## src/rtl/rom_arb_pkg.sv

```systemverilog
// Shared types and constants for the instruction-ROM port arbiter.
package rom_arb_pkg;
   typedef enum logic [1:0] {
      OWNER_IDLE = 2'd0,
      OWNER_IF   = 2'd1,
      OWNER_LS   = 2'd2
   } owner_t;

   localparam int unsigned ROM_WORD_W = 32;
   localparam int unsigned BYTE_SHIFT = 2;
endpackage

```

## src/rtl/rom_port_arbiter_if.sv

```systemverilog
// Requester handshakes and ROM port of the IF/LS instruction-ROM arbiter.
interface rom_port_arbiter_if #(
   parameter int unsigned ADDR_W = 32
);
   import rom_arb_pkg::*;

   logic                  if_req_valid;
   logic [ADDR_W-1:0]     if_req_addr;
   logic                  if_req_ready;
   logic                  if_rsp_valid;
   logic [ROM_WORD_W-1:0] if_rsp_data;

   logic                  ls_req_valid;
   logic [ADDR_W-1:0]     ls_req_addr;
   logic                  ls_req_ready;
   logic                  ls_rsp_valid;
   logic [ROM_WORD_W-1:0] ls_rsp_data;

   logic [31:0]           rom_addr;
   logic [ROM_WORD_W-1:0] rom_r_data;

   modport slave (
      input  if_req_valid, if_req_addr, ls_req_valid, ls_req_addr, rom_r_data,
      output if_req_ready, if_rsp_valid, if_rsp_data,
      output ls_req_ready, ls_rsp_valid, ls_rsp_data, rom_addr
   );

   modport master (
      output if_req_valid, if_req_addr, ls_req_valid, ls_req_addr, rom_r_data,
      input  if_req_ready, if_rsp_valid, if_rsp_data,
      input  ls_req_ready, ls_rsp_valid, ls_rsp_data, rom_addr
   );
endinterface

```

## src/rtl/rom_arb_grant.sv

```systemverilog
// Grant logic: LS over IF with a starvation guard, or round-robin on conflict
// when ROM_ARB_RR_EN is defined.
module rom_arb_grant #(
   parameter int unsigned STARVE_MAX = 4
) (
   input  logic clock,
   input  logic reset,
   input  logic if_valid,
   input  logic ls_valid,
   output logic grant_if,
   output logic grant_ls
);
   logic if_wins;

`ifdef ROM_ARB_RR_EN
   // last_ls = 0 means IF won last, so LS takes the first conflict after reset
   logic last_ls;

   assign if_wins = last_ls;

   always_ff @(posedge clock or posedge reset) begin
      if (reset)         last_ls <= 1'b0;
      else if (grant_if) last_ls <= 1'b0;
      else if (grant_ls) last_ls <= 1'b1;
   end
`else
   localparam logic [3:0] STARVE_LIM = 4'(STARVE_MAX);
   logic [3:0] starve_cnt;

   assign if_wins = (starve_cnt == STARVE_LIM);

   always_ff @(posedge clock or posedge reset) begin
      if (reset)
         starve_cnt <= '0;
      else if (if_valid && !grant_if)
         starve_cnt <= (starve_cnt == STARVE_LIM) ? STARVE_LIM : starve_cnt + 4'd1;
      else
         starve_cnt <= '0;
   end
`endif

   assign grant_if = if_valid & (~ls_valid | if_wins);
   assign grant_ls = ls_valid & ~grant_if;
endmodule

```

## src/rtl/rom_port_arbiter.sv

```systemverilog
// Shares one synchronous-read ROM between IF and LS; responses return one cycle
// after the grant. Optional round-robin arbitration via ROM_ARB_RR_EN.
module rom_port_arbiter
   import rom_arb_pkg::*;
#(
   parameter int unsigned ADDR_W     = 32,
   parameter int unsigned STARVE_MAX = 4,
   parameter int unsigned BYTE_ADDR  = 1
) (
   input  logic                clock,
   input  logic                reset,
   rom_port_arbiter_if.slave   bus
);
   logic              grant_if;
   logic              grant_ls;
   logic [ADDR_W-1:0] sel_addr;
   logic [ADDR_W-1:0] word_addr;
   logic [31:0]       grant_addr;
   logic [31:0]       addr_shadow;
   owner_t            owner;

   rom_arb_grant #(
      .STARVE_MAX(STARVE_MAX)
   ) u_grant (
      .clock    (clock),
      .reset    (reset),
      .if_valid (bus.if_req_valid),
      .ls_valid (bus.ls_req_valid),
      .grant_if (grant_if),
      .grant_ls (grant_ls)
   );

   assign bus.if_req_ready = grant_if;
   assign bus.ls_req_ready = grant_ls;

   always_comb begin
      sel_addr   = grant_ls ? bus.ls_req_addr : bus.if_req_addr;
      word_addr  = (BYTE_ADDR != 0) ? (sel_addr >> BYTE_SHIFT) : sel_addr;
      grant_addr = 32'(word_addr);
   end

   // Without a grant the ROM keeps seeing the last address; its data is unowned
   assign bus.rom_addr = (grant_if | grant_ls) ? grant_addr : addr_shadow;

   always_ff @(posedge clock or posedge reset) begin
      if (reset) begin
         owner       <= OWNER_IDLE;
         addr_shadow <= '0;
      end else begin
         if (grant_if)      owner <= OWNER_IF;
         else if (grant_ls) owner <= OWNER_LS;
         else               owner <= OWNER_IDLE;
         if (grant_if | grant_ls) addr_shadow <= grant_addr;
      end
   end

   always_comb begin
      bus.if_rsp_valid = (owner == OWNER_IF);
      bus.ls_rsp_valid = (owner == OWNER_LS);
      bus.if_rsp_data  = bus.if_rsp_valid ? bus.rom_r_data : '0;
      bus.ls_rsp_data  = bus.ls_rsp_valid ? bus.rom_r_data : '0;
   end
endmodule

```

## src/flat_wrapper.sv

```systemverilog
// flat-port wrapper written by rule: the top's interface ports become plain ports
module rom_port_arbiter_flat import rom_arb_pkg::*;
#(
   parameter int unsigned ADDR_W     = 32,
   parameter int unsigned STARVE_MAX = 4,
   parameter int unsigned BYTE_ADDR  = 1
)
  (clock, reset, bus_if_req_valid, bus_if_req_addr, bus_ls_req_valid, bus_ls_req_addr, bus_rom_r_data, bus_if_req_ready, bus_if_rsp_valid, bus_if_rsp_data, bus_ls_req_ready, bus_ls_rsp_valid, bus_ls_rsp_data, bus_rom_addr);
  rom_port_arbiter_if #(.ADDR_W(ADDR_W)) bus_i ();
  input  logic clock;
  input  logic reset;
  input wire logic [$bits(bus_i.if_req_valid)-1:0] bus_if_req_valid;
  input wire logic [$bits(bus_i.if_req_addr)-1:0] bus_if_req_addr;
  input wire logic [$bits(bus_i.ls_req_valid)-1:0] bus_ls_req_valid;
  input wire logic [$bits(bus_i.ls_req_addr)-1:0] bus_ls_req_addr;
  input wire logic [$bits(bus_i.rom_r_data)-1:0] bus_rom_r_data;
  output wire logic [$bits(bus_i.if_req_ready)-1:0] bus_if_req_ready;
  output wire logic [$bits(bus_i.if_rsp_valid)-1:0] bus_if_rsp_valid;
  output wire logic [$bits(bus_i.if_rsp_data)-1:0] bus_if_rsp_data;
  output wire logic [$bits(bus_i.ls_req_ready)-1:0] bus_ls_req_ready;
  output wire logic [$bits(bus_i.ls_rsp_valid)-1:0] bus_ls_rsp_valid;
  output wire logic [$bits(bus_i.ls_rsp_data)-1:0] bus_ls_rsp_data;
  output wire logic [$bits(bus_i.rom_addr)-1:0] bus_rom_addr;
  assign bus_i.if_req_valid = bus_if_req_valid;
  assign bus_i.if_req_addr = bus_if_req_addr;
  assign bus_i.ls_req_valid = bus_ls_req_valid;
  assign bus_i.ls_req_addr = bus_ls_req_addr;
  assign bus_i.rom_r_data = bus_rom_r_data;
  assign bus_if_req_ready = bus_i.if_req_ready;
  assign bus_if_rsp_valid = bus_i.if_rsp_valid;
  assign bus_if_rsp_data = bus_i.if_rsp_data;
  assign bus_ls_req_ready = bus_i.ls_req_ready;
  assign bus_ls_rsp_valid = bus_i.ls_rsp_valid;
  assign bus_ls_rsp_data = bus_i.ls_rsp_data;
  assign bus_rom_addr = bus_i.rom_addr;
  rom_port_arbiter #(.ADDR_W(ADDR_W), .STARVE_MAX(STARVE_MAX), .BYTE_ADDR(BYTE_ADDR)) u_core (.clock(clock), .reset(reset), .bus(bus_i));
endmodule
```

## config.mk

```make
export PLATFORM = asap7
export DESIGN_NAME = rom_port_arbiter_flat
export DESIGN_NICKNAME = d
export VERILOG_FILES = /design/src/rtl/rom_arb_pkg.sv /design/src/rtl/rom_port_arbiter_if.sv /design/src/rtl/rom_arb_grant.sv /design/src/rtl/rom_port_arbiter.sv /design/src/flat_wrapper.sv
export SDC_FILE = /design/constraint.sdc
export NUM_CORES = 1
export LEC_CHECK = 0
export ABC_AREA = 0
export CAP_MARGIN = 0
export CORE_UTILIZATION = 30
export CORNER = WC
export CTS_CLUSTER_DIAMETER = 5
export CTS_CLUSTER_SIZE = 25
export DETAILED_ROUTE_END_ITERATION = 8
export DONT_BUFFER_PORTS = 1
export PLACE_DENSITY = 0.49
export SETUP_SLACK_MARGIN = 40.0
export SLEW_MARGIN = 20
export SYNTH_ARGS = -nofsm -noshare
export SYNTH_HDL_FRONTEND = slang
export SYNTH_SLANG_ARGS = --single-unit
```

## constraint.sdc

```tcl
# times in ps, capacitances in fF
create_clock -name clock -period 350 [get_ports clock]
set_input_delay 35 -clock clock [delete_from_list [all_inputs] [get_ports clock]]
set_output_delay 35 -clock clock [all_outputs]
set_load 2 [all_outputs]
```

==> flow_summary.toml, run 1 <==
[status]
outcome = "finished with violations"
violations = "setup timing"

[global_route]
gr-total-overflow = 0
grt_pass1_vias = 3281
grt_max_degree = 43
gr-usage-all-layers_pct = 8.54
grt_pass1_wl_microns = 1890

[critical_path]
path_max_fanout = 16
worst_setup_path_end_kind = "output pin"
worstPathCellList = "BUFx3, AND4x2, BUFx6f, AO221x2"
worstReg2RegEnd = "u_core.u_grant.starve_cnt[3]"
startpoint = "u_core.u_grant.starve_cnt[0]"
rr_worst_depth = 8
cp-start-kind = "register"
crit_path_end = "bus_rom_addr[5]"
cpPeakStageDelay_ps = 114
crit_slowest_cell = "DFFASRHQNx1"
rrSetupSlack_ps = -77
cp.arrival_ps = 394
crit_required_ps = 315
critPathKind = "reg2out"
rr_startpoint = "u_core.u_grant.starve_cnt[0]"

[final_layout]
layout-drive-gt1-share_pct = 61.1
syn2layout_area_growth_pct = 53.2
fin_area_sq_um = 57.9
layout_common_cells = "BUFx2, AND3x4, DFFASRHQNx1, TIEHIx1, NAND2x1"
layout_commonest_cell = "BUFx2"
multi_input_area_sq_um = 27.5
diodes = 0
nets = 479
n_fill_cell = 561
seq_area_sq_um = 14.4

[placed_design]
place_ws_ps = 7.42
dp_hpwl_microns = 726
gp_congestion = 0.523
place_area_sq_um = 39.8
port_buffers = 0

[clock_tree]
cts_max_level = 2
clk_pin_slew_ps = 38
tritoncts = "done"
cts_sinks = 38
clockBufferDepth = 2
clk_latency_ps = 80
clockRootBuffer = "BUFx4"
cts_buffers = 5

[floorplan]
coreArea_sq_um = 124
die_h_microns = 13.2
die_area_sq_um = 175
die_x_microns = 13.2
rows = 41
initial_utilization_pct = 30.5
ios = 200

[sta]
setup-violations-final = 98
slew_violations = 0
hold_viol_final = 0
rsz0062_at_grt = "true"
skew_ps = 4.47
finalCritPeriodShare_pct = 122
setup_ws_ps = -78.6
tightest_slew_ps = 238
max_freq_mhz = 2330
relSlewSlack_pct = 25.6
fin_crit_ps = 429

[power_and_ir_drop]
leakagePower_nw = 664
peakVddDrop_v = 0.00190
power-per-cell-area_mw_per_mm2 = 4380

[yosys]
ys_seq_area_share_pct = 38.1
netlist_area_sq_um = 37.8
synth_warnings = 1
ys_ff_latch = 38
ys_types = 28
syn_area_per_cell_sq_um = 0.150
synthCells = 251

[routing]
drt-pass1-iter-count = 4
via_per_inst = 7.43
wl_per_cell_microns = 2.77
initialDrtViolationCount = 91
wl_microns = 1280
drc = 0
vias = 3433
ant_nets = 0

[min_path]
hp-class = "in2reg"

[run]
cap_viol_max_count = 0
-- cell usage after synthesis --
master        n  area share, %
BUFx12f       4            2.8
AND4x2        1           0.31
OR3x1         1           0.23
OAI21x1       1           0.31
BUFx2        16            3.1
XOR2x2        2           0.85
NAND2x1      23            5.3
AO221x2      21            8.9
AND5x1        1           0.31
BUFx3         7            1.6
AND3x1       67             16
AND2x2        4           0.93
OR2x6         1           0.46
DFFASRHQNx1  38             38
AO22x1        8            2.8
AND2x4        1           0.39
OA31x2        1           0.58
OA21x2        2           0.54
AO221x1       1           0.39
INVx1         5           0.58
NAND2x2       1           0.39
BUFx4f        1           0.31
TIEHIx1       1           0.12
NOR2x1       11            2.5
AO22x2        8            3.1
OAI22x1      21            8.1
AO31x2        1           0.62
BUFx6f        2           0.77
-- worst max-delay path, delay by kind of cell (launching register included) --
family / cells / cell delay (ps)
AO/OA/AOI/OAI: 1 / 61
buffers and inverters: 2 / 80
flip-flops: 1 / 114
AND/OR/NAND/NOR: 1 / 55
-- per-layer routing --
metal	GRT usage [%]	wire [microns]	up-vias
M1	-	-	1154
M2	17.7	441	1839
M3	16.8	586	327
M4	4.27	150	113
M5	3.35	100	0
M6	0	0	0
M7	0	0	-
-- sequential cells by signal (all words and copies together) (netlist names) --
signal,flops
u_core.addr_shadow,32
u_core.owner,2
u_core.u_grant.starve_cnt,4
-- layout make-up --
class                           count  share of cell area (%)
Sequential cell                    38                    24.9
Tie cell                           38                    2.87
Clock inverter                      1                   0.151
Tap cell                           82                    4.13
Inverter                            5                   0.605
Multi-Input combinational cell    177                    47.5
Clock buffer                        7                    1.54
Timing Repair Buffer              114                    18.3
-- where the power goes --
part           leakage, nW  switching (mW)  internal (mW)  total, mW
Combinational          560          0.0447         0.0457     0.0910
Clock                 17.2          0.0358         0.0382     0.0740
Sequential            87.0         0.00395         0.0843     0.0883
Total                  664          0.0844          0.168      0.253
-- per-stage QoR --
stage               hold slack, ps  TNS, ps  power, mW  cells  util [%]
floorplan                     55.0        0      0.148    288         -
global route                0.0463    -3922      0.262    462      46.8
finish                        1.70    -2734      0.253    462      46.8
CTS                          0.129    -2655      0.253    455      46.2
detailed placement            43.0        0      0.145    354      32.2
global placement              43.2        0      0.145    354      32.2
-- worst min-delay path by stage --
stage,end,from,cells past startpoint
finish,u_core.addr_shadow[17],bus_if_req_addr[19],3
global route,u_core.addr_shadow[24],bus_ls_req_addr[26],2
CTS,u_core.addr_shadow[23],bus_if_req_addr[25],3
detailed placement,u_core.u_grant.starve_cnt[1],bus_ls_req_valid,1
global placement,u_core.u_grant.starve_cnt[3],bus_ls_req_valid,1
floorplan,u_core.addr_shadow[13],bus_ls_req_addr[15],1
-- kinds of logic after synthesis --
| kind of cell | count (synthesis) | share of synthesized area, % |
|---|---|---|
| and+or+nand+nor | 111 | 26.4 |
| AOI/OAI and AO/OA | 64 | 25.3 |
| DFF | 38 | 38.1 |
| buffers and inverters | 35 | 9.15 |
| xor gates and xnor gates | 2 | 0.849 |
| other | 1 | 0.116 |
-- timing repair --
item	4_1_cts	5_1_grt
pin swaps	12	4
setup endpoints to repair	130	132
gates cloned	8	0
hold buffers	78	6
setup buffers	7	1
hold endpoints to repair	73	5
Note: power is estimated with default switching activity, not from simulation.
==> run 2, diff against run 1 <==
--- a/config.mk
+++ b/config.mk
@@ -14,7 +14,6 @@
 export DETAILED_ROUTE_END_ITERATION = 8
 export DONT_BUFFER_PORTS = 1
 export PLACE_DENSITY = 0.49
-export SETUP_SLACK_MARGIN = 40.0
 export SLEW_MARGIN = 20
 export SYNTH_ARGS = -nofsm -noshare
 export SYNTH_HDL_FRONTEND = slang
==> run 2 against run 1 <==
Effect of this change:
- the run still ends with setup timing unresolved
- final cell count increased by 3.9%
- worst setup slack better by 4.2 ps
- sequential share of layout area shrank 0.43 points
- critical path depth did not move
- non-clock buffer count is 18 higher
- fmax rose by 0.99%
- register-to-register slack better by 71 ps
- wire length grew 4.2%
- clock skew grew 0.47 ps
- critical endpoint is now bus_rom_addr[24]
==> flow_summary.toml, run 2 (synthesized netlist as in run 1, its figures left out) <==
[routing]
wl_microns = 1330
drt-pass1-iter-count = 4
ant_nets = 0
initialDrtViolationCount = 89
wl_per_cell_microns = 2.78
vias = 3565
via_per_inst = 7.43
drc = 0

[sta]
hold_viol_final = 0
rsz0062_at_grt = "true"
finalSetupTns_ps = -3426
tightest_slew_ps = 237
setup_ws_ps = -74.4
fin_crit_ps = 424
skew_ps = 4.94
relSlewSlack_pct = 26.0
setup-violations-final = 98
finalCritPeriodShare_pct = 121
slew_violations = 0
max_freq_mhz = 2360

[final_layout]
syn2layout_area_growth_pct = 55.9
diodes = 0
nets = 497
n_fill_cell = 564
layout-drive-gt1-share_pct = 62.8
largest_reg_flops = 32
reg.largest.list = "u_core.addr_shadow: 32 flops, u_core.u_grant.starve_cnt: 4 flops, u_core.owner: 2 flops"
top_register = "u_core.addr_shadow"
instances_no_fill = 480
layout_commonest_cell = "BUFx2"
layout_common_cells = "BUFx2, AND3x4, DFFASRHQNx1, TIEHIx1, NAND2x1"

[critical_path]
path_buf_inv = 2
startpoint = "u_core.u_grant.starve_cnt[0]"
path_max_fanout = 22
cp.arrival_ps = 389
crit_slowest_cell = "DFFASRHQNx1"
critPathKind = "reg2out"
rrSetupSlack_ps = -5
crit_family = "flip-flops"
crit_required_ps = 315
cpPeakStageDelay_ps = 112
rr_worst_depth = 5
cp-start-kind = "register"
worst_setup_path_end_kind = "output pin"
worstPathCellList = "BUFx3, AND4x2, BUFx12f, AO221x2"
worstReg2RegEnd = "u_core.u_grant.starve_cnt[3]"
rr_startpoint = "u_core.u_grant.starve_cnt[0]"

[floorplan]
coreArea_sq_um = 124
die_h_microns = 13.2
ios = 200
initial_utilization_pct = 30.5
die_x_microns = 13.2
rows = 41
die_area_sq_um = 175

[placed_design]
dp_hpwl_microns = 759
port_buffers = 0
dpl.cell_count = 355
gp_congestion = 0.534

[global_route]
grt_pass1_wl_microns = 1680
gr-total-overflow = 0
grt_pass1_vias = 3270
grt_max_degree = 36
gr-usage-all-layers_pct = 7.48

[clock_tree]
clk_latency_ps = 82
clockRootBuffer = "BUFx4"
cts_max_level = 2
cts_sinks = 38
clockBufferDepth = 2
tritoncts = "done"
cts_buffers = 5
clk_pin_slew_ps = 38

[min_path]
hp-class = "in2reg"
worstHoldEndpoint = "u_core.addr_shadow[23]"
whs_path_depth = 3
holdCritStartpoint = "bus_if_req_addr[25]"

[run]
cap_viol_max_count = 0

[power_and_ir_drop]
leakagePower_nw = 684
power-per-cell-area_mw_per_mm2 = 4170
peakVddDrop_v = 0.00194

[status]
violations = "setup timing"
outcome = "finished with violations"
-- run 2: cell types whose count changed in the layout (fill, tap and decap cells not counted), sizes merged --
cell,previous run,this run
INV,6,8
BUF,121,137
-- run 2: per-layer routing --
| layer | wire, microns | part of all wire, % | vias up | track usage (%) |
|---|---|---|---|---|
| M1 | - | - | 1190 | - |
| M2 | 427 | 32 | 1916 | 14.6 |
| M3 | 622 | 47 | 318 | 14.7 |
| M4 | 159 | 12 | 139 | 3.77 |
| M5 | 123 | 9.2 | 2 | 4.03 |
| M6 | 0 | 0 | 0 | 0 |
| M7 | 0 | 0 | - | 0 |
-- run 2: tightest hold or removal path: cells and delay by family --
| family | cells | cell delay, ps |
|---|---|---|
| AND/OR/NAND/NOR | 1 | 13 |
| AO/OA/AOI/OAI | 2 | 61 |
-- run 2: how the worst max path moves through the flow --
stage / slack (ps) / end / depth (start not counted)
2_1_floorplan: 10 / u_core.addr_shadow[10] / 4
3_3_place_gp: -0.2 / u_core.addr_shadow[21] / 4
3_5_place_dp: -1 / u_core.addr_shadow[21] / 4
4_1_cts: -78 / bus_rom_addr[21] / 4
5_1_grt: -89 / bus_rom_addr[23] / 4
6_report: -74 / bus_rom_addr[24] / 4
-- run 2: stage by stage --
step | hold slack, ps | setup WS, ps | util (%) | instance area (sq um) | power (mW)
after detailed placement | 29.5 | -1.22 | 32.4 | 40.1 | 0.146
after global routing | 0.0155 | -89.1 | 47.6 | 58.9 | 0.255
after CTS | 0.00190 | -78.3 | 38.9 | 48.2 | 0.227
after floorplan | 55.4 | 9.75 | - | 39.4 | 0.148
after global placement | 29.9 | -0.206 | 32.4 | 40.1 | 0.146
final | 3.21 | -74.4 | 47.6 | 58.9 | 0.246
-- run 2: power by group --
group          internal [mW]  total [mW]  switching (mW)  leakage [nW]
clock network         0.0237      0.0623          0.0386          12.1
registers             0.0842      0.0883         0.00402          87.0
logic                 0.0484      0.0951          0.0461           585
total                  0.156       0.246          0.0888           684
-- run 2: area by class of cell --
type	count	area [sq um]	share of cell area (%)
clock buffers	5	0.510	0.867
clock inverters	3	0.248	0.421
inverters	5	0.277	0.471
multi-input cells	177	27.1	46.1
flip-flops and latches	38	14.4	24.5
well taps	82	2.39	4.06
tie cells	38	1.66	2.82
repair buffers	132	12.2	20.8
-- run 2: what timing repair did --
item                       4_1_cts  5_1_grt
resized for setup               44      150
cloned                           1       10
setup buffers                    4        9
hold endpoints to repair        45        7
hold buffers                    85        8
pin swaps                        1        8
setup endpoints to repair      118      102
==> run 3, diff against run 2 <==
--- a/config.mk
+++ b/config.mk
@@ -13,6 +13,7 @@
 export CTS_CLUSTER_SIZE = 25
 export DETAILED_ROUTE_END_ITERATION = 8
 export DONT_BUFFER_PORTS = 1
+export HOLD_SLACK_MARGIN = 15.0
 export PLACE_DENSITY = 0.49
 export SLEW_MARGIN = 20
 export SYNTH_ARGS = -nofsm -noshare
==> run 3 against run 2 <==
Effect of this change:
- the flow still finishes with violations (setup timing)
- critical path depth unchanged
- worst setup slack lost 1.7 ps
- wire length rose by 1.1%
==> flow_summary.toml, run 3 (synthesized netlist as in run 1, its figures left out) <==
[global_route]
grt_max_degree = 43
grt_pass1_vias = 3324
grt_pass1_wl_microns = 1690
gr-total-overflow = 0
gr-usage-all-layers_pct = 7.50

[power_and_ir_drop]
pwr-share-comb_pct = 40.6
leakagePower_nw = 721
power-per-cell-area_mw_per_mm2 = 4110
p_switching_uw = 92.1
switching_share_pct = 36.4
seqPwrFrac_pct = 34.9
peakVddDrop_v = 0.00200
clkPwrFrac_pct = 24.5
internal-power_uw = 161

[floorplan]
die_h_microns = 13.2
ios = 200
initial_utilization_pct = 30.5
coreArea_sq_um = 124
die_x_microns = 13.2
die_area_sq_um = 175
rows = 41

[critical_path]
rr_startpoint = "u_core.u_grant.starve_cnt[0]"
rrSetupSlack_ps = -5
startpoint = "u_core.u_grant.starve_cnt[0]"
critPathKind = "reg2out"
cpPeakStageDelay_ps = 112
cp-start-kind = "register"
crit_path_end = "bus_rom_addr[2]"
rr_worst_depth = 5
path_max_fanout = 22
worstReg2RegEnd = "u_core.u_grant.starve_cnt[3]"
crit_slowest_cell = "DFFASRHQNx1"
cp.arrival_ps = 391
crit_required_ps = 315
worstPathCellList = "BUFx3, AND4x2, BUFx12f, AO221x2"
worst_setup_path_end_kind = "output pin"

[final_layout]
layout_common_cells = "BUFx2, AND3x4, DFFASRHQNx1, TIEHIx1, NAND2x1"
largest_reg_flops = 32
multi_input_area_sq_um = 27.1
n_fill_cell = 559
instances_no_fill = 517
layout-drive-gt1-share_pct = 66.0
diodes = 0
seq_area_sq_um = 14.4
nets = 534
syn2layout_area_growth_pct = 63.2
top_register = "u_core.addr_shadow"
layout_commonest_cell = "BUFx2"
reg.largest.list = "u_core.addr_shadow: 32 flops, u_core.u_grant.starve_cnt: 4 flops, u_core.owner: 2 flops"

[routing]
wl_microns = 1350
wl_per_cell_microns = 2.61
via_per_inst = 7.20
ant_nets = 0
vias = 3722
drt-pass1-iter-count = 4
initialDrtViolationCount = 115
drc = 0

[placed_design]
port_buffers = 0
place_ws_ps = -1.22
gp_congestion = 0.534
dpl.cell_count = 355
dp_hpwl_microns = 759

[clock_tree]
clockRootBuffer = "BUFx4"
clk_pin_slew_ps = 38
cts_max_level = 2
cts_buffers = 5
clk_latency_ps = 82
tritoncts = "done"
clockBufferDepth = 2
cts_sinks = 38

[sta]
fin_crit_ps = 426
hold_viol_final = 0
setup_ws_ps = -76.1
skew_ps = 4.67
rsz0062_at_grt = "true"
setup-violations-final = 98
slew_violations = 0
relSlewSlack_pct = 26.9
tightest_slew_ps = 234
finalCritPeriodShare_pct = 122
max_freq_mhz = 2350

[status]
violations = "setup timing"
outcome = "finished with violations"

[min_path]
holdCritStartpoint = "bus_if_req_addr[22]"
hp-class = "in2reg"

[run]
cap_viol_max_count = 0
-- run 3: changes by cell type in the layout (fill, tap and decap cells not counted), sizes merged --
cell  previous run  this run
BUF            137       174
-- run 3: power by group through the flow --
stage	Sequential, mW	Clock, mW	Combinational (mW)
final	0.0883	0.0621	0.103
after global routing	0.0886	0.0680	0.107
after CTS	0.0882	0.0641	0.0794
after detailed placement	0.0903	0	0.0558
after global placement	0.0902	0	0.0556
after floorplan	0.0901	0	0.0576
-- run 3: critical path, delay by kind of cell, from the launching register on --
kind	cells	cell delay, ps
DFF	1	112
buffers and inverters	2	77
AOI/OAI and AO/OA	1	59
and+or+nand+nor	1	55
-- run 3: worst min path at each step --
stage          slack [ps]  cells past startpoint                endpoint
2_1_floorplan          55                      1  u_core.addr_shadow[13]
3_3_place_gp           30                      1  u_core.addr_shadow[31]
3_5_place_dp           29                      1  u_core.addr_shadow[31]
4_1_cts                 3                      2  u_core.addr_shadow[21]
5_1_grt                15                      3  u_core.addr_shadow[20]
6_report               19                      3  u_core.addr_shadow[20]
-- run 3: what timing repair did --
action | CTS | global route
hold endpoints to repair | 49 | 27
pin swaps | 1 | 7
cloned | 1 | 10
setup buffers | 4 | 9
hold buffers | 101 | 29
setup endpoints to repair | 118 | 102
-- run 3: area by class of cell --
| class | instances | area share (%) |
|---|---|---|
| tie cells | 38 | 2.70 |
| well taps | 82 | 3.88 |
| repair buffers | 169 | 24.4 |
| clock inverters | 3 | 0.402 |
| clock buffers | 5 | 0.828 |
| flip-flops and latches | 38 | 23.4 |
| inverters | 5 | 0.449 |
| multi-input cells | 177 | 44.0 |
-- run 3: routing by layer --
layer	routed length, microns	GRT usage, %
M4	163	3.77
M3	629	14.6
M7	0	0
M6	0	0
M5	121	4.15
M2	432	14.6
-- run 3: through the flow --
step                      power, mW  TNS, ps  hold WS, ps  area [sq um]  utilization [%]
after floorplan               0.148        0         55.4          39.4                -
after global placement        0.146   -0.206         29.9          40.1             32.4
after detailed placement      0.146    -2.18         29.5          40.1             32.4
after CTS                     0.232    -2372         3.19          49.4             39.9
after global routing          0.263    -4641         15.1          61.6             49.8
final                         0.253    -3475         18.7          61.6             49.8
